$ cat config.mk
export PLATFORM = asap7
export DESIGN_NAME = pipe_stage_skid
export DESIGN_NICKNAME = d
export VERILOG_FILES = /design/src/rtl/pipe_stage_skid.sv
export SDC_FILE = /design/constraint.sdc
export NUM_CORES = 1
export LEC_CHECK = 0
export BUFFER_PORTS_ARGS = -buffer_cell BUFx2_ASAP7_75t_R
export CAP_MARGIN = 20
export CORE_UTILIZATION = 57
export CORNER = TC
export DETAILED_ROUTE_END_ITERATION = 12
export GPL_ROUTABILITY_DRIVEN = 0
export PLACE_DENSITY = 0.82
export SYNTH_ARGS = -nofsm -noshare
export SYNTH_HDL_FRONTEND = slang
export SYNTH_SLANG_ARGS = --single-unit
$ cat constraint.sdc
# times in ps, capacitances in fF
create_clock -name clk -period 1500 [get_ports clk]
set_input_delay 375 -clock clk [delete_from_list [all_inputs] [get_ports clk]]
set_output_delay 375 -clock clk [all_outputs]
set_load 2 [all_outputs]
$ cat src/rtl/pipe_stage_skid.sv
// rtl/pipe_stage_skid.sv - inter-stage pipeline register with valid/ready, skid buffer, flush and stall counter
//
// Ports:
//   clk, rst            clock (rising edge), asynchronous active-high reset
//   flush               synchronous kill of every held beat
//   in_valid/in_ready   upstream handshake, in_data/in_ctrl upstream payload
//   out_valid/out_ready downstream handshake, out_data/out_ctrl held payload
//   cnt_clr             synchronous clear of stall_cnt
//   stall_cnt           saturating count of cycles with out_valid=1 and out_ready=0
module pipe_stage_skid #(
    parameter int                 DATA_W   = 108,
    parameter int                 CTRL_W   = 8,
    parameter logic [CTRL_W-1:0]  CTRL_RST = 8'b0011_1000,
    parameter bit                 SKID     = 1'b1,
    parameter int                 CNT_W    = 16
) (
    input  logic              clk,
    input  logic              rst,
    input  logic              flush,
    input  logic              in_valid,
    output logic              in_ready,
    input  logic [DATA_W-1:0] in_data,
    input  logic [CTRL_W-1:0] in_ctrl,
    output logic              out_valid,
    input  logic              out_ready,
    output logic [DATA_W-1:0] out_data,
    output logic [CTRL_W-1:0] out_ctrl,
    input  logic              cnt_clr,
    output logic [CNT_W-1:0]  stall_cnt
);

    typedef enum logic [1:0] {
        ST_EMPTY = 2'd0,
        ST_ONE   = 2'd1,
        ST_FULL  = 2'd2
    } state_e;

    state_e            state_q, state_d;
    logic              out_valid_q, in_ready_q;
    logic [DATA_W-1:0] main_data_q, main_data_d;
    logic [CTRL_W-1:0] main_ctrl_q, main_ctrl_d;
    logic [DATA_W-1:0] skid_data_q, skid_data_d;
    logic [CTRL_W-1:0] skid_ctrl_q, skid_ctrl_d;
    logic [CNT_W-1:0]  stall_cnt_q, stall_cnt_d;

    logic in_fire, out_fire;

    // With SKID=1 in_ready comes straight from a flop, so out_ready never
    // reaches in_ready combinationally. With SKID=0 the single entry can be
    // replaced in the same cycle it drains, which needs the comb path.
    generate
        if (SKID) begin : g_ready_reg
            assign in_ready = in_ready_q;
        end else begin : g_ready_comb
            assign in_ready = !out_valid_q || out_ready;
        end
    endgenerate

    assign in_fire   = in_valid && in_ready;
    assign out_fire  = out_valid_q && out_ready;

    assign out_valid = out_valid_q;
    assign out_data  = main_data_q;
    assign out_ctrl  = main_ctrl_q;
    assign stall_cnt = stall_cnt_q;

    // The same FSM serves both configurations: with SKID=0 in_ready is low
    // whenever a beat is held and not leaving, so FULL is never entered.
    always_comb begin
        state_d     = state_q;
        main_data_d = main_data_q;
        main_ctrl_d = main_ctrl_q;
        skid_data_d = skid_data_q;
        skid_ctrl_d = skid_ctrl_q;
        if (flush) begin
            state_d = ST_EMPTY;
        end else begin
            case (state_q)
                ST_EMPTY: begin
                    if (in_fire) begin
                        state_d     = ST_ONE;
                        main_data_d = in_data;
                        main_ctrl_d = in_ctrl;
                    end
                end
                ST_ONE: begin
                    if (in_fire && out_fire) begin
                        main_data_d = in_data;
                        main_ctrl_d = in_ctrl;
                    end else if (in_fire) begin
                        state_d     = ST_FULL;
                        skid_data_d = in_data;
                        skid_ctrl_d = in_ctrl;
                    end else if (out_fire) begin
                        state_d = ST_EMPTY;
                    end
                end
                ST_FULL: begin
                    if (out_fire) begin
                        state_d     = ST_ONE;
                        main_data_d = skid_data_q;
                        main_ctrl_d = skid_ctrl_q;
                    end
                end
                default: state_d = ST_EMPTY;
            endcase
        end
        // An empty stage always presents the bubble control so downstream
        // never sees stale control; data is left as a don't-care.
        if (state_d == ST_EMPTY) begin
            main_ctrl_d = CTRL_RST;
        end
    end

    always_comb begin
        stall_cnt_d = stall_cnt_q;
        if (cnt_clr) begin
            stall_cnt_d = '0;
        end else if (out_valid_q && !out_ready && (stall_cnt_q != {CNT_W{1'b1}})) begin
            stall_cnt_d = stall_cnt_q + {{(CNT_W-1){1'b0}}, 1'b1};
        end
    end

    always_ff @(posedge clk or posedge rst) begin
        if (rst) begin
            state_q     <= ST_EMPTY;
            out_valid_q <= 1'b0;
            in_ready_q  <= 1'b1;
            main_data_q <= '0;
            main_ctrl_q <= CTRL_RST;
            skid_data_q <= '0;
            skid_ctrl_q <= CTRL_RST;
            stall_cnt_q <= '0;
        end else begin
            state_q     <= state_d;
            out_valid_q <= (state_d != ST_EMPTY);
            in_ready_q  <= (state_d != ST_FULL);
            main_data_q <= main_data_d;
            main_ctrl_q <= main_ctrl_d;
            skid_data_q <= skid_data_d;
            skid_ctrl_q <= skid_ctrl_d;
            stall_cnt_q <= stall_cnt_d;
        end
    end

endmodule

$ cat asap7_excerpts/config.mk
# Some lines of asap7/config.mk
# A value set with ?= is a default, which the design's own settings replace.
export DONT_USE_CELLS          = *x1p*_ASAP7* *xp*_ASAP7*
export DONT_USE_CELLS          += SDF* ICG*
export IO_PLACER_H             ?= M4
export IO_PLACER_V             ?= M5
export PLACE_DENSITY ?= 0.60
export MIN_ROUTING_LAYER       ?= M2
export MIN_CLK_ROUTING_LAYER   ?= M4
export MAX_ROUTING_LAYER       ?= M7
$ cat asap7_excerpts/tech.lef
# Some lines of asap7/lef/asap7_tech_1x_201209.lef
LAYER M1
  TYPE ROUTING ;
  DIRECTION VERTICAL ;
  PITCH 0.036 ;
  WIDTH 0.018 ;
END M1
LAYER M2
  TYPE ROUTING ;
  DIRECTION HORIZONTAL ;
  WIDTH 0.018 ;
  PITCH 0.045 0.036 ;
END M2
LAYER M3
  TYPE ROUTING ;
  DIRECTION VERTICAL ;
  PITCH 0.036 ;
  WIDTH 0.018 ;
END M3
LAYER M4
  TYPE ROUTING ;
  DIRECTION HORIZONTAL ;
  PITCH 0.048 ;
  WIDTH 0.024 ;
END M4
LAYER M5
  TYPE ROUTING ;
  DIRECTION VERTICAL ;
  PITCH 0.048 ;
  WIDTH 0.024 ;
END M5
LAYER M6
  TYPE ROUTING ;
  DIRECTION HORIZONTAL ;
  PITCH 0.064 ;
  WIDTH 0.032 ;
END M6
LAYER M7
  TYPE ROUTING ;
  DIRECTION VERTICAL ;
  PITCH 0.064 ;
  WIDTH 0.032 ;
  TYPE ROUTING ;
  DIRECTION VERTICAL ;
END M7
# Some lines of asap7/lef/asap7sc7p5t_28_R_1x_220121a.lef
SITE asap7sc7p5t
  CLASS CORE ;
  SIZE 0.054 BY 0.270 ;
END asap7sc7p5t
$ cat asap7_excerpts/setRC.tcl
# Some lines of asap7/setRC.tcl
# kohm/um and fF/um, for estimates until the routed wires are extracted.
set_layer_rc -layer M2 -resistance 4.62311E-02 -capacitance 1.84542E-01
set_layer_rc -layer M3 -resistance 3.63251E-02 -capacitance 1.53955E-01
set_layer_rc -layer M4 -resistance 2.03083E-02 -capacitance 1.89434E-01
set_layer_rc -layer M5 -resistance 1.93005E-02 -capacitance 1.71593E-01
set_layer_rc -layer M6 -resistance 1.18619E-02 -capacitance 1.76146E-01
set_layer_rc -layer M7 -resistance 1.25311E-02 -capacitance 1.47030E-01
set_wire_rc -signal -resistance 3.23151E-02 -capacitance 1.73323E-01
set_wire_rc -clock -resistance 5.13971E-02 -capacitance 1.44549E-01
$ cat asap7_excerpts/cells.lib
/* An excerpt, not the whole library; the values are those that the flow read. Cells: for some kinds
   of gate, the type with the most total area after synthesis of the first run. It also covers part
   of the worst setup path after layout of the first run. Some of that path's arcs have their delay
   table, with only the index points near the path's slews and loads. Of an arc's conditions, only
   those that set its delay on the path are kept. Further tables are examples, with their first few
   index points only. Units and nominal conditions, the same in each file, are given once. Other
   cells, attributes and tables are omitted. */
/* asap7/lib/NLDM/asap7sc7p5t_AO_RVT_TT_nldm_211120.lib.gz */
library (asap7sc7p5t_AO_RVT_TT_nldm_211120) {
  delay_model : table_lookup;
  capacitive_load_unit (1,ff);
  leakage_power_unit : "1pW";
  time_unit : "1ps";
  voltage_unit : "1V";
  nom_temperature : 25;
  nom_voltage : 0.7;
  operating_conditions (PVT_0P7V_25C) {
    process : 1;
    temperature : 25;
    voltage : 0.7;
  }
  lu_table_template (delay_template_7x7_x1) {
    variable_1 : input_net_transition;
    variable_2 : total_output_net_capacitance;
  }
  cell (AO21x1_ASAP7_75t_R) {
    area : 0.08748;
    pin (Y) {
      direction : output;
      function : "(A1 * A2) + (B)";
      max_capacitance : 46.08;
      timing () {
        related_pin : "B";
        timing_sense : positive_unate;
        timing_type : combinational;
        when : "(!A1 * A2)";
        cell_fall (delay_template_7x7_x1) {
          index_1 ("80, 160, 320");
          index_2 ("0.72, 1.44, 2.88");
          values ( \
            "35.149, 38.4277, 43.9538", \
            "44.1108, 47.6239, 53.3742", \
            "57.3373, 61.3034, 67.5283" \
          );
        }
      }
    }
    pin (A1) {
      direction : input;
      capacitance : 0.556025;
    }
    pin (A2) {
      direction : input;
      capacitance : 0.57002;
    }
    pin (B) {
      direction : input;
      capacitance : 0.570737;
    }
  }
  cell (AOI21x1_ASAP7_75t_R) {
    area : 0.11664;
    leakage_power () {
      value : 126.959;
    }
    pin (Y) {
      direction : output;
      function : "(!A1 * !B) + (!A2 * !B)";
      max_capacitance : 23.04;
    }
    pin (A1) {
      direction : input;
      capacitance : 1.11252;
    }
    pin (A2) {
      direction : input;
      capacitance : 0.963289;
    }
    pin (B) {
      direction : input;
      capacitance : 1.13437;
    }
  }
}
/* asap7/lib/NLDM/asap7sc7p5t_INVBUF_RVT_TT_nldm_220122.lib.gz */
library (asap7sc7p5t_INVBUF_RVT_TT_nldm_211120) {
  lu_table_template (delay_template_7x7_x1) {
    variable_1 : input_net_transition;
    variable_2 : total_output_net_capacitance;
  }
  cell (BUFx10_ASAP7_75t_R) {
    area : 0.20412;
    pin (Y) {
      direction : output;
      function : "A";
      max_capacitance : 368.64;
      timing () {
        related_pin : "A";
        timing_sense : positive_unate;
        timing_type : combinational;
        cell_fall (delay_template_7x7_x1) {
          index_1 ("80, 160");
          index_2 ("92.16, 184.32, 368.64");
          values ( \
            "77.7196, 108.656, 170.195", \
            "93.6286, 124.613, 186.242" \
          );
        }
      }
    }
    pin (A) {
      direction : input;
      capacitance : 1.20694;
    }
  }
}
/* asap7/lib/NLDM/asap7sc7p5t_OA_RVT_TT_nldm_211120.lib.gz */
library (asap7sc7p5t_OA_RVT_TT_nldm_211120) {
  lu_table_template (delay_template_7x7_x1) {
    variable_1 : input_net_transition;
    variable_2 : total_output_net_capacitance;
  }
  power_lut_template (power_template_7x7_x1) {
    variable_1 : input_transition_time;
    variable_2 : total_output_net_capacitance;
  }
  cell (OA21x2_ASAP7_75t_R) {
    area : 0.10206;
    leakage_power () {
      value : 177.822;
    }
    pin (Y) {
      direction : output;
      function : "(A1 * B) + (A2 * B)";
      max_capacitance : 92.16;
      timing () {
        related_pin : "B";
        timing_sense : positive_unate;
        timing_type : combinational;
        when : "(A1 * !A2)";
        cell_rise (delay_template_7x7_x1) {
          index_1 ("80, 160");
          index_2 ("1.44, 2.88");
          values ( \
            "35.3927, 39.2085", \
            "43.9124, 47.909" \
          );
        }
      }
      internal_power () {
        related_pin : "B";
        when : "(!A1 * A2)";
        rise_power (power_template_7x7_x1) {
          index_1 ("5, 10");
          index_2 ("1.44, 2.88");
          values ( \
            "0.171632, 0.179926", \
            "0.167973, 0.176017" \
          );
        }
      }
    }
    pin (A1) {
      direction : input;
      capacitance : 0.554684;
    }
    pin (A2) {
      direction : input;
      capacitance : 0.584891;
    }
    pin (B) {
      direction : input;
      capacitance : 0.572654;
    }
  }
}
/* asap7/lib/NLDM/asap7sc7p5t_SEQ_RVT_TT_nldm_220123.lib */
library (asap7sc7p5t_SEQ_RVT_TT_nldm_220123) {
  power_lut_template (passive_power_template_7x1) {
    variable_1 : input_transition_time;
  }
  cell (DFFASRHQNx1_ASAP7_75t_R) {
    area : 0.37908;
    leakage_power () {
      value : 288.555;
    }
    pin (QN) {
      direction : output;
      function : "IQN";
      max_capacitance : 46.08;
    }
    pin (CLK) {
      direction : input;
      capacitance : 0.462899;
      internal_power () {
        when : "(!D * !RESETN * !SETN * !QN)";
        rise_power (passive_power_template_7x1) {
          index_1 ("5, 10");
          values ( \
            "0.267014, 0.264108" \
          );
        }
      }
    }
    pin (D) {
      direction : input;
      capacitance : 0.561679;
    }
    pin (RESETN) {
      direction : input;
      capacitance : 0.73979;
    }
    pin (SETN) {
      direction : input;
      capacitance : 1.07945;
    }
    ff (IQN,IQNN) {
      clear : "!SETN";
      clocked_on : "CLK";
      next_state : "!D";
      preset : "!RESETN";
    }
  }
}
/* asap7/lib/NLDM/asap7sc7p5t_SIMPLE_RVT_TT_nldm_211120.lib.gz */
library (asap7sc7p5t_SIMPLE_RVT_TT_nldm_211120) {
  lu_table_template (delay_template_7x7_x1) {
    variable_1 : input_net_transition;
    variable_2 : total_output_net_capacitance;
  }
  cell (NAND2x1_ASAP7_75t_R) {
    area : 0.08748;
    leakage_power () {
      value : 91.2355;
    }
    pin (Y) {
      direction : output;
      function : "(!A) + (!B)";
      max_capacitance : 46.08;
      timing () {
        related_pin : "B";
        timing_sense : negative_unate;
        timing_type : combinational;
        cell_rise (delay_template_7x7_x1) {
          index_1 ("80, 160, 320");
          index_2 ("0.72, 1.44");
          values ( \
            "24.1527, 30.6965", \
            "33.4962, 42.2914", \
            "47.5216, 58.9688" \
          );
        }
      }
    }
    pin (A) {
      direction : input;
      capacitance : 0.990183;
    }
    pin (B) {
      direction : input;
      capacitance : 0.990331;
    }
  }
  cell (OR2x2_ASAP7_75t_R) {
    area : 0.08748;
    pin (Y) {
      direction : output;
      function : "(A) + (B)";
      max_capacitance : 92.16;
      timing () {
        related_pin : "A";
        timing_sense : positive_unate;
        timing_type : combinational;
        cell_fall (delay_template_7x7_x1) {
          index_1 ("10, 20");
          index_2 ("23.04, 46.08");
          values ( \
            "62.8844, 100.444", \
            "65.4767, 103.042" \
          );
        }
      }
    }
    pin (A) {
      direction : input;
      capacitance : 0.506717;
    }
    pin (B) {
      direction : input;
      capacitance : 0.520764;
    }
  }
}
# Word-level counts from Yosys, hierarchy flattened
# Cells that the tools add are included.
word_totals:
  register_bits: 252
  latchBits: 0
  mem_bits_rw: 0
  mem_bits_ro: 0
  input_bits: 122
  output_inout_bits: 134
  wordCells: 56
  n_memories: 0
op_classes:
  addsub: 1
  mul: 0
  n_div: 0
  n_lt_le_gt_ge: 0
  eq_ne: 11
  n_shift: 0
  mux: 19
  bitwise_logic: 2
  reduce_logical: 15
ops:
  columns: ["cell", "count"]
  rows:
  - ["108-bit 2-to-1 mux", 3]
  - ["108-bit one-hot mux with 3 select lines", 1]
  - ["8-bit 2-to-1 mux", 5]
  - ["16-bit 2-to-1 mux", 2]
  - ["8-bit one-hot mux with 3 select lines", 1]
  - ["16-bit by 1-bit adder with 16-bit output (second input constant)", 1]
  - ["16-bit != test (second input constant)", 1]
  - ["2-bit 2-to-1 mux", 6]
  - ["5-bit AND reduction", 2]
  - ["3-bit != test (second input constant)", 3]
  - ["2-bit != test (second input constant)", 4]
  - ["2-bit one-hot mux with 3 select lines", 1]
  - ["1-bit logical AND", 5]
  - ["2-bit zero test", 2]
  - ["4-bit AND reduction", 1]
  - ["2-bit nonzero test", 2]
  - ["4-bit nonzero test", 1]
  - ["3-bit nonzero test", 1]
  - ["2-bit by 1-bit == test with 1-bit output (second input constant)", 1]
  - ["2-bit == test (second input constant)", 1]
  - ["2-bit by 1-bit != test with 1-bit output (second input constant)", 1]
  - ["1-bit inverter", 2]
  - ["1-bit zero test", 1]

# Depth between registers and ports, before layout
# Gate-level depths: netlist of the first run.
depth:
  depth_word: 9
  ltp_mapped: 8
  ltp_nobuf: 5

# Worst setup path after synthesis of the first run
# OpenSTA, ideal clock, no wires.
synth_path:
  path_kind: "input to register"
  from: "in in_valid"
  to: "reg skid_ctrl_q[2]"
  setup_time_ps: 18.8
  t_arrival_ps: 570.9
  required_ps: 1481.2
  slack_ps: 910.3
  stages: 8
  path_buffers: 3
  path_cell_list: "INVx1 OR4x1 OR2x2 BUFx2 BUFx2 BUFx3 NAND2x1 OA21x2"
synth_between:
  elab_chain_cells: 4
synth_lines:
  columns: ["item", "line_no", "source"]
  rows:
  - ["start, declared", "20", "input logic in_valid,"]
  - ["1-bit logical AND *", "59", "assign in_fire = in_valid && in_ready;"]
  - ["1-bit logical AND", "87", "if (in_fire && out_fire) begin"]
  - ["1-bit inverter (no line)", null, null]
  - ["4-bit AND reduction (no line) *", null, null]
  - ["end signal, assigned", "141", "skid_ctrl_q <= skid_ctrl_d;"]
  - ["end, declared", "43", "logic [CTRL_W-1:0] skid_ctrl_q, skid_ctrl_d;"]
# Every way passes the cells marked *; elsewhere a longest branch is shown, timed or not.
# A chain may end at the register's enable or synchronous reset.

# Final worst setup path of the first run
layout_path:
  from: "in flush"
  to: "reg skid_data_q[41]"
layout_between:
  elab_chain_cells: 2
layout_lines:
  columns: ["item", "line_no", "source"]
  rows:
  - ["start, declared", "19", "input logic flush,"]
  - ["1-bit inverter (no line)", null, null]
  - ["4-bit AND reduction (no line)", null, null]
  - ["end signal, assigned", "140", "skid_data_q <= skid_data_d;"]
  - ["end, declared", "42", "logic [DATA_W-1:0] skid_data_q, skid_data_d;"]
# No other way between the ends.

# Cells and area after synthesis of the first run, for the excerpt's cell types
synth_cells_by_type:
  columns: ["cell_type", "count", "total_area_um2"]
  rows:
  - ["DFFASRHQNx1", 252, 95.528]
  - ["OA21x2", 338, 34.496]
  - ["NAND2x1", 236, 20.645]
  - ["AOI21x1", 115, 13.414]
  - ["AO21x1", 6, 0.525]
  - ["OR2x2", 1, 0.087]
  - ["other types (23)", 299, 20.602]
  - ["all cells", 1247, 185.297]

# Cell delays on the worst setup path of the routed design of the first run
# With extracted wires. A load is pins plus wire; the timer also models wire resistance, so a delay can differ from the table's value at that load.
layout_path_start:
  path_kind: "input to register"
  input_arrival_ps: 375.0
layout_path_arcs:
  columns: ["cell_type", "arc", "edge_in_out", "input_wire_delay_ps", "input_transition_ps", "output_load_fF", "cell_delay_ps"]
  rows:
  - ["BUFx3", "A->Y", "fall->fall", 0.1, 0.2, 44.87, 51.5]
  - ["AO21x1", "B->Y", "fall->fall", 9.1, 123.9, 1.76, 44.7]
  - ["OR2x2", "A->Y", "fall->fall", 0.1, 19.2, 35.07, 76.7]
  - ["BUFx10", "A->Y", "fall->fall", 11.2, 142.2, 180.66, 71.0]
  - ["NAND2x1", "B->Y", "fall->rise", 209.0, 658.0, 0.76, 78.1]
  - ["OA21x2", "B->Y", "rise->rise", 0.1, 85.6, 0.75, 34.1]
layout_capture:
  t_arrival_ps: 960.8
  required_ps: 1575.0
  slack_ps: 614.2

==> impl_metrics.toml, run 1 <==
[final_layout]
stdcell_count = 1861
n_antenna_cell = 0
layout.nets = 1827
fin_util = 0.694
drive_gt1_frac = 0.403
syn_to_final_growth_pct = 19.9

[synth]
synth_top_area_frac = 0.516
synth_area_leader_cell = "DFFASRHQNx1"
ys_seq_area_frac = 0.516
syn_area_per_cell_um2 = 0.149
synthMostInstantiatedCell = "OA21x2"
syn_inst = 1247
syn_area_um2 = 185
async_flop_share = 1.00
synth.area.top_cells = "DFFASRHQNx1 (52%), OA21x2 (19%), NAND2x1 (11%)"
ys_seq_elements = 252
yosysWarnings = 1
synth_cell_type_count = 29
synth_commonest_cells = "OA21x2 (338), DFFASRHQNx1 (252), NAND2x1 (236)"
synth_ff_type = "DFFASRHQNx1"

[worst_setup_path]
r2r-start = "state_q[1]$_DFF_PP0_"
critPathRequiredTime_ps = 1575
r2r-end = "skid_data_q[41]$_DFFE_PP0P_"
arrival_ps = 961
cp-end-kind = "register"
reg2reg_depth = 6
startpoint_type = "input pin"
r2r_slack_ps = 863
crit_type = "input pin to register"
cp_max_fo = 196
crit_path_end = "skid_data_q[41]$_DFFE_PP0P_"
cp-startpoint = "flush"

[power]
power.leakage_nw = 151
peakVddDrop_v = 0.000823
finalPower_uw = 731
p_per_area_nw_per_um2 = 3290

[route]
wl_per_cell_um = 2.02
dr.pass1.iters = 4
postRouteWirelength_mm = 3.77
antenna_left = 0
viasPerCell = 7.01
drc = 0
vias = 13000
drtIter0Drc = 250

[cts]
path_clk_slew_ps = 15
post-cts-setup-buffer-count = 0
cts_resized = 0
clock_sinks = 252
cts_buffers = 30
clock_latency_ps = 101
cts_tree = "built"
cts-root-buf = "BUFx4"
hold_buffers = 0
cts.path.max_buffers = 3
htreeDepth = 1

[sta]
tns_ps = 0
relSlewSlack = -1.11
finClkSkew_ps = 8.25
finalHoldViolCount = 0
fin_crit_sh = 0.591
worst_pin_slew_ps = 675
setup_viol = 0
slew_viol_final = 172
fmax_mhz = 1130
rsz0062_at_grt = "false"
fin_crit_ps = 886

[global_route]
grt_pass1_wl_mm = 6.04
track_usage = 0.112
gr-total-overflow = 0
grt_pass1_vias = 12000
grt_max_degree = 197

[floorplan]
coreArea_um2 = 320
die_x_um = 20.0
die_h_um = 20.0
initial_core_util = 0.578
die-area_um2 = 401
ios = 256
rows = 66

[run]
drv_cap = 0

[placement]
placement.io_buffers = 255
dp.cells = 1804
dpl.hpwl_mm = 2.44

[run_status]
violations = "max-slew violations"
outcome = "finished with violations"

[worst_hold_path]
hp-class = "register to register"
[layout make-up]
class                           count  area [um^2]
Fill cell                        1670         98.2
Sequential cell                   252         95.5
Multi-Input combinational cell    764         76.7
Timing Repair Buffer              265         20.2
Tie cell                          252         11.0
Clock buffer                       56         8.70
Inverter                          140         6.20
Tap cell                          132         3.85
[cell families after synthesis]
family,share of synthesized area
other,0.000236
XOR/XNOR,0.00622
flip-flops,0.516
AO/OA/AOI/OAI,0.273
buffers and inverters,0.0702
AND/OR/NAND/NOR,0.135
[worst max-delay path, cell delays in order]
cell	delay (ps)
BUFx3	52
AO21x1	45
OR2x2	77
BUFx10	71
NAND2x1	78
OA21x2	34
[cells in the final DEF (no fill, tap or decap), types with 3 or more instances in the layout]
master / Yosys / final
TIEHIx1: 1 / 252
AOI21x1: 115 / 115
BUFx3: 9 / 4
OA21x2: 338 / 338
AO21x1: 6 / 6
NOR3x1: 3 / 3
INVx1: 138 / 137
BUFx6f: 1 / 5
OA211x2: 11 / 11
BUFx4: 0 / 3
BUFx2: 78 / 264
BUFx10: 0 / 6
OR5x1: 4 / 4
XNOR2x2: 5 / 5
OAI21x1: 4 / 4
DFFASRHQNx1: 252 / 252
BUFx8: 0 / 38
NAND2x1: 236 / 236
OR4x1: 3 / 3
NOR2x1: 5 / 5
AND3x1: 6 / 6
AND2x2: 17 / 17
[metal layers]
layer	track usage	routed length, um	up-vias
M3	0.224	1830	1016
M4	0.0272	451	185
M5	0.0317	168	0
M2	0.270	1320	7119
M6	0	0	0
M1	-	-	4722
M7	0	0	-
[state kept, by name, summed over array words and instances (netlist names)]
| signal | cells |
|---|---|
| in_ready | 1 |
| out_ctrl | 8 |
| out_data | 108 |
| out_valid | 1 |
| skid_ctrl_q | 8 |
| skid_data_q | 108 |
| stall_cnt | 16 |
| state_q | 2 |
[worst min-delay path by stage]
stage | startpoint | end | slack (ps) | cells after the start
detailed placement | stall_cnt[15]$_DFFE_PP0P_ | stall_cnt[15]$_DFFE_PP0P_ | 62 | 1
CTS | stall_cnt[15]$_DFFE_PP0P_ | stall_cnt[15]$_DFFE_PP0P_ | 61 | 1
floorplan | stall_cnt[15]$_DFFE_PP0P_ | stall_cnt[15]$_DFFE_PP0P_ | 59 | 1
global placement | stall_cnt[15]$_DFFE_PP0P_ | stall_cnt[15]$_DFFE_PP0P_ | 61 | 1
finish | stall_cnt[15]$_DFFE_PP0P_ | stall_cnt[15]$_DFFE_PP0P_ | 61 | 1
global route | stall_cnt[15]$_DFFE_PP0P_ | stall_cnt[15]$_DFFE_PP0P_ | 64 | 1
[report_power, final]
part           internal, mW  switching [mW]
Clock                 0.109          0.0704
Sequential            0.279          0.0430
Combinational         0.124           0.106
Total                 0.511           0.220
[metrics by stage]
step	setup WS [ps]	hold WS (ps)	instance area, um^2
6_report	614	61.2	222
5_1_grt	784	63.6	222
4_1_cts	808	61.5	222
3_5_place_dp	706	61.8	213
3_3_place_gp	707	61.1	213
2_1_floorplan	158	58.9	196
(Power assumes the default switching activity.)
==> run 2: changes to the inputs <==
Clock period 1500 ps to 890 ps, I/O delays scaled along.
==> impl_metrics.toml, run 2 (synthesis gave the netlist of run 1 again) <==
[final_layout]
n_antenna_cell = 0
mostFrequentLayoutCells = "OA21x2 (338), BUFx2 (259), DFFASRHQNx1 (252), TIEHIx1 (252), NAND2x1 (236)"
layout.nets = 1827
stdcell_count = 1860
syn_to_final_growth_pct = 20.0
mostFrequentLayoutCell = "OA21x2"
drive_gt1_frac = 0.402

[route]
postRouteWirelength_mm = 3.74
drc = 0
antenna_left = 0
drtIter0Drc = 325
wl_per_cell_um = 2.01
vias = 12800
viasPerCell = 6.90
dr.pass1.iters = 3

[floorplan]
die-area_um2 = 401
initial_core_util = 0.578
ios = 256
die_x_um = 20.0
rows = 66
coreArea_um2 = 320
die_h_um = 20.0

[worst_setup_path]
arrival_ps = 633
cp-end-kind = "register"
reg2reg_depth = 6
startpoint_type = "input pin"
cp_max_fo = 104
crit_type = "input pin to register"
critPathRequiredTime_ps = 968

[cts]
cts_tree = "built"
hold_buffers = 0
clock_sinks = 252
path_clk_slew_ps = 16
htreeDepth = 1
cts-root-buf = "BUFx4"
post-cts-setup-buffer-count = 0
cts_resized = 0
cts.path.max_buffers = 3
cts_buffers = 31
clock_latency_ps = 102

[power]
p_int_uw = 870
clkPwrFrac = 0.252
p_per_area_nw_per_um2 = 5590
switching_share = 0.300
seqPwrFrac = 0.436
combPwrFrac = 0.312
power.leakage_nw = 151
p_sw_uw = 373
peakVddDrop_v = 0.00143

[sta]
finalHoldViolCount = 0
rsz0062_at_grt = "false"
worst_pin_slew_ps = 328
tns_ps = 0
finClkSkew_ps = 8.33
slew_viol_final = 19
fin_crit_ps = 554
relSlewSlack = -0.0253
fmax_mhz = 1800
setup_viol = 0
fin_crit_sh = 0.623

[global_route]
track_usage = 0.111
grt_pass1_vias = 12100
grt_pass1_wl_mm = 6.02
gr-total-overflow = 0
grt_max_degree = 141

[run]
drv_cap = 0

[run_status]
outcome = "finished with violations"
violations = "max-slew violations"

[placement]
placement.io_buffers = 255
dpl.hpwl_mm = 2.41
dp.cells = 1804

[worst_hold_path]
min_path_cells = 1
hp-class = "register to register"
-- run 2: worst paths after layout --
path / startpoint / endpoint / slack (ps)
max in group asynchronous: rst / stall_cnt[6]$_DFFE_PP0P_ / 503
hold reg to reg: stall_cnt[15]$_DFFE_PP0P_ / stall_cnt[15]$_DFFE_PP0P_ / 64
min in group asynchronous: rst / out_data[8]$_DFFE_PP0P_ / 132
setup reg to reg: state_q[1]$_DFF_PP0_ / skid_data_q[47]$_DFFE_PP0P_ / 414
hold / removal: stall_cnt[15]$_DFFE_PP0P_ / stall_cnt[15]$_DFFE_PP0P_ / 64
setup / recovery: flush / skid_data_q[47]$_DFFE_PP0P_ / 336
-- run 2: power by group through the flow --
stage | logic, mW | registers (mW) | clock network [mW]
floorplan | 0.309 | 0.539 | 0
global placement | 0.381 | 0.546 | 0
detailed placement | 0.387 | 0.548 | 0
CTS | 0.389 | 0.541 | 0.314
global route | 0.406 | 0.548 | 0.326
finish | 0.388 | 0.542 | 0.313
-- run 2: layout make-up --
| class | instances | area [um^2] |
|---|---|---|
| clock buffers | 54 | 8.92 |
| clock inverters | 2 | 0.146 |
| fillers | 1631 | 98.1 |
| inverters | 140 | 6.23 |
| multi-input cells | 764 | 76.7 |
| flip-flops and latches | 252 | 95.5 |
| well taps | 132 | 3.85 |
| tie cells | 252 | 11.0 |
| repair buffers | 264 | 19.9 |
-- run 2: per-stage QoR --
stage / instance area [um^2] / power, mW / hold slack [ps] / util / setup slack [ps]
2_1_floorplan: 196 / 0.848 / 58.9 / - / 182
3_3_place_gp: 213 / 0.928 / 64.1 / 0.666 / 292
3_5_place_dp: 213 / 0.935 / 63.7 / 0.666 / 286
4_1_cts: 222 / 1.24 / 63.7 / 0.694 / 389
5_1_grt: 222 / 1.28 / 65.7 / 0.694 / 352
6_report: 222 / 1.24 / 64.3 / 0.694 / 336
-- run 2: worst max-delay path: stages --
cell	delay, ps
BUFx3	43
AO21x1	44
OR2x2	80
BUFx10	69
NAND2x1	45
OA21x2	29
-- run 2: routing by layer --
metal	routed length, um	GRT usage	up-vias
M1	-	-	4721
M2	1280	0.265	7066
M3	1780	0.215	872
M4	496	0.0351	175
M5	189	0.0349	2
M6	0	0	0
M7	0	0	-
==> run 3: changes to the inputs <==
Settings changed: CORE_UTILIZATION 57 to 52, PLACE_DENSITY 0.82 to 0.79.
Clock period 890 ps to 440 ps, I/O delays scaled along.
==> impl_metrics.toml, run 3 (synthesis gave the netlist of run 1 again) <==
[run_status]
outcome = "finished, final reports clean"

[final_layout]
mostFrequentLayoutCell = "OA21x2"
seq_area_um2 = 95.5
drive_gt1_frac = 0.406
n_antenna_cell = 0
multi_input_area_um2 = 76.7
stdcell_count = 1876
syn_to_final_growth_pct = 20.3
mostFrequentLayoutCells = "OA21x2 (338), BUFx2 (263), DFFASRHQNx1 (252), TIEHIx1 (252), NAND2x1 (236)"
fill_cells = 1768
design_area_um2 = 223
layout.nets = 1842

[worst_setup_path]
startpoint_type = "register"
cp_max_fo = 43
r2r-end = "out_data[106]$_DFFE_PP0P_"
crit_type = "register to register"
reg2reg_depth = 6
cp-end-kind = "register"
path_cells = "INVx1, AND2x2, AOI22x1, BUFx3, OA21x2, AOI21x1"
slowest_stage = "DFFASRHQNx1"
path_buf_inv = 2
critPathRequiredTime_ps = 517
r2r_slack_ps = 89
arrival_ps = 428
critPathMaxStageDelay_ps = 67
crit_path_end = "out_data[106]$_DFFE_PP0P_"
critPathTopFamily = "compound AO/OA/AOI/OAI gates"
cp-startpoint = "state_q[1]$_DFF_PP0_"
r2r-start = "state_q[1]$_DFF_PP0_"
worstSetupPathDepth = 6

[global_route]
gr-total-overflow = 0
grt_pass1_vias = 11900
grt_pass1_wl_mm = 6.03
globalRoute.busiestLayer = "M2"
grt_max_degree = 109
track_usage = 0.103
grt_use_m2 = 0.248
grtUsagem4 = 0.0241
gr-usage-m3 = 0.209

[floorplan]
die-area_um2 = 436
initial_core_util = 0.528
ios = 256
die_x_um = 20.9
die_h_um = 20.9
rows = 69
coreArea_um2 = 351

[power]
p_per_area_nw_per_um2 = 10900
peakVddDrop_v = 0.00305
power.leakage_nw = 152

[sta]
rsz0062_at_grt = "false"
holdWs_ps = 32.8
slew_viol_final = 0
setup_viol = 0
finClkSkew_ps = 6.84
tns_ps = 0
fmax_mhz = 2850
worst_pin_slew_ps = 234
fin_crit_sh = 0.798
finalHoldViolCount = 0
relSlewSlack = 0.268
fin_crit_ps = 351
finalWorstSetupSlack_ps = 88.7

[cts]
path_clk_slew_ps = 16
cts_tree = "built"
clock_latency_ps = 101
cts-root-buf = "BUFx4"
cts_resized = 0
hold_buffers = 0
post-cts-setup-buffer-count = 0
htreeDepth = 1
cts_buffers = 30
cts.path.max_buffers = 3
clock_sinks = 252

[placement]
pre_cts_slack_ps = 74.0
dpl_cell_area_um2 = 215
dp.cells = 1826
placement.io_buffers = 255
dpl.hpwl_mm = 2.58

[route]
wl_per_cell_um = 2.01
wl_m4_um = 429
antenna_left = 0
wl_m3_mm = 1.83
viasPerCell = 6.91
drtIter0Drc = 187
dr.pass1.iters = 4
postRouteWirelength_mm = 3.78
drc = 0
vias = 13000
m2_length_mm = 1.35

[worst_hold_path]
hp-class = "input pin to register"

[run]
drv_cap = 0
==> run 3: cell types whose count changed in the layout (fill, tap and decap cells not counted) <==
cell,before,now
BUFx8,39,35
BUFx10,9,4
BUFx3,3,17
BUFx2,259,263
INVx3,2,0
BUFx24,0,1
BUFx6f,5,7
==> run 3: layout make-up <==
cell class                 count  area share
inverter                     140      0.0279
tie                          252      0.0495
clock buffer                  50      0.0345
timing repair buffer         280      0.0972
tap                          138      0.0181
multi-input combinational    764       0.344
sequential                   252       0.429
==> run 3: worst min path at each step <==
stage | start | to | slack, ps | cells after the start
2_1_floorplan | stall_cnt[15]$_DFFE_PP0P_ | stall_cnt[15]$_DFFE_PP0P_ | 59 | 1
5_1_grt | in_data[63] | skid_data_q[63]$_DFFE_PP0P_ | 26 | 2
3_5_place_dp | stall_cnt[15]$_DFFE_PP0P_ | stall_cnt[15]$_DFFE_PP0P_ | 62 | 1
6_report | in_data[40] | skid_data_q[40]$_DFFE_PP0P_ | 33 | 2
3_3_place_gp | stall_cnt[15]$_DFFE_PP0P_ | stall_cnt[15]$_DFFE_PP0P_ | 61 | 1
4_1_cts | cnt_clr | stall_cnt[15]$_DFFE_PP0P_ | 28 | 2
==> run 3: per-stage QoR <==
stage | utilization | power (mW)
6_report | 0.635 | 2.44
5_1_grt | 0.635 | 2.52
4_1_cts | 0.635 | 2.45
3_5_place_dp | 0.613 | 1.90
3_3_place_gp | 0.613 | 1.88
2_1_floorplan | - | 1.71
==> run 3: report_power, final <==
group / internal (mW) / switching (mW) / leakage [nW]
clock network: 0.327 / 0.230 / 10.2
logic: 0.423 / 0.364 / 94.6
registers: 0.950 / 0.145 / 47.1
total: 1.70 / 0.739 / 152
==> run 3: per-layer routing <==
layer,share of wire,vias up
M1,-,4745
M2,0.36,7143
M3,0.48,899
M4,0.11,177
M5,0.045,0
M6,0,0
M7,0,-
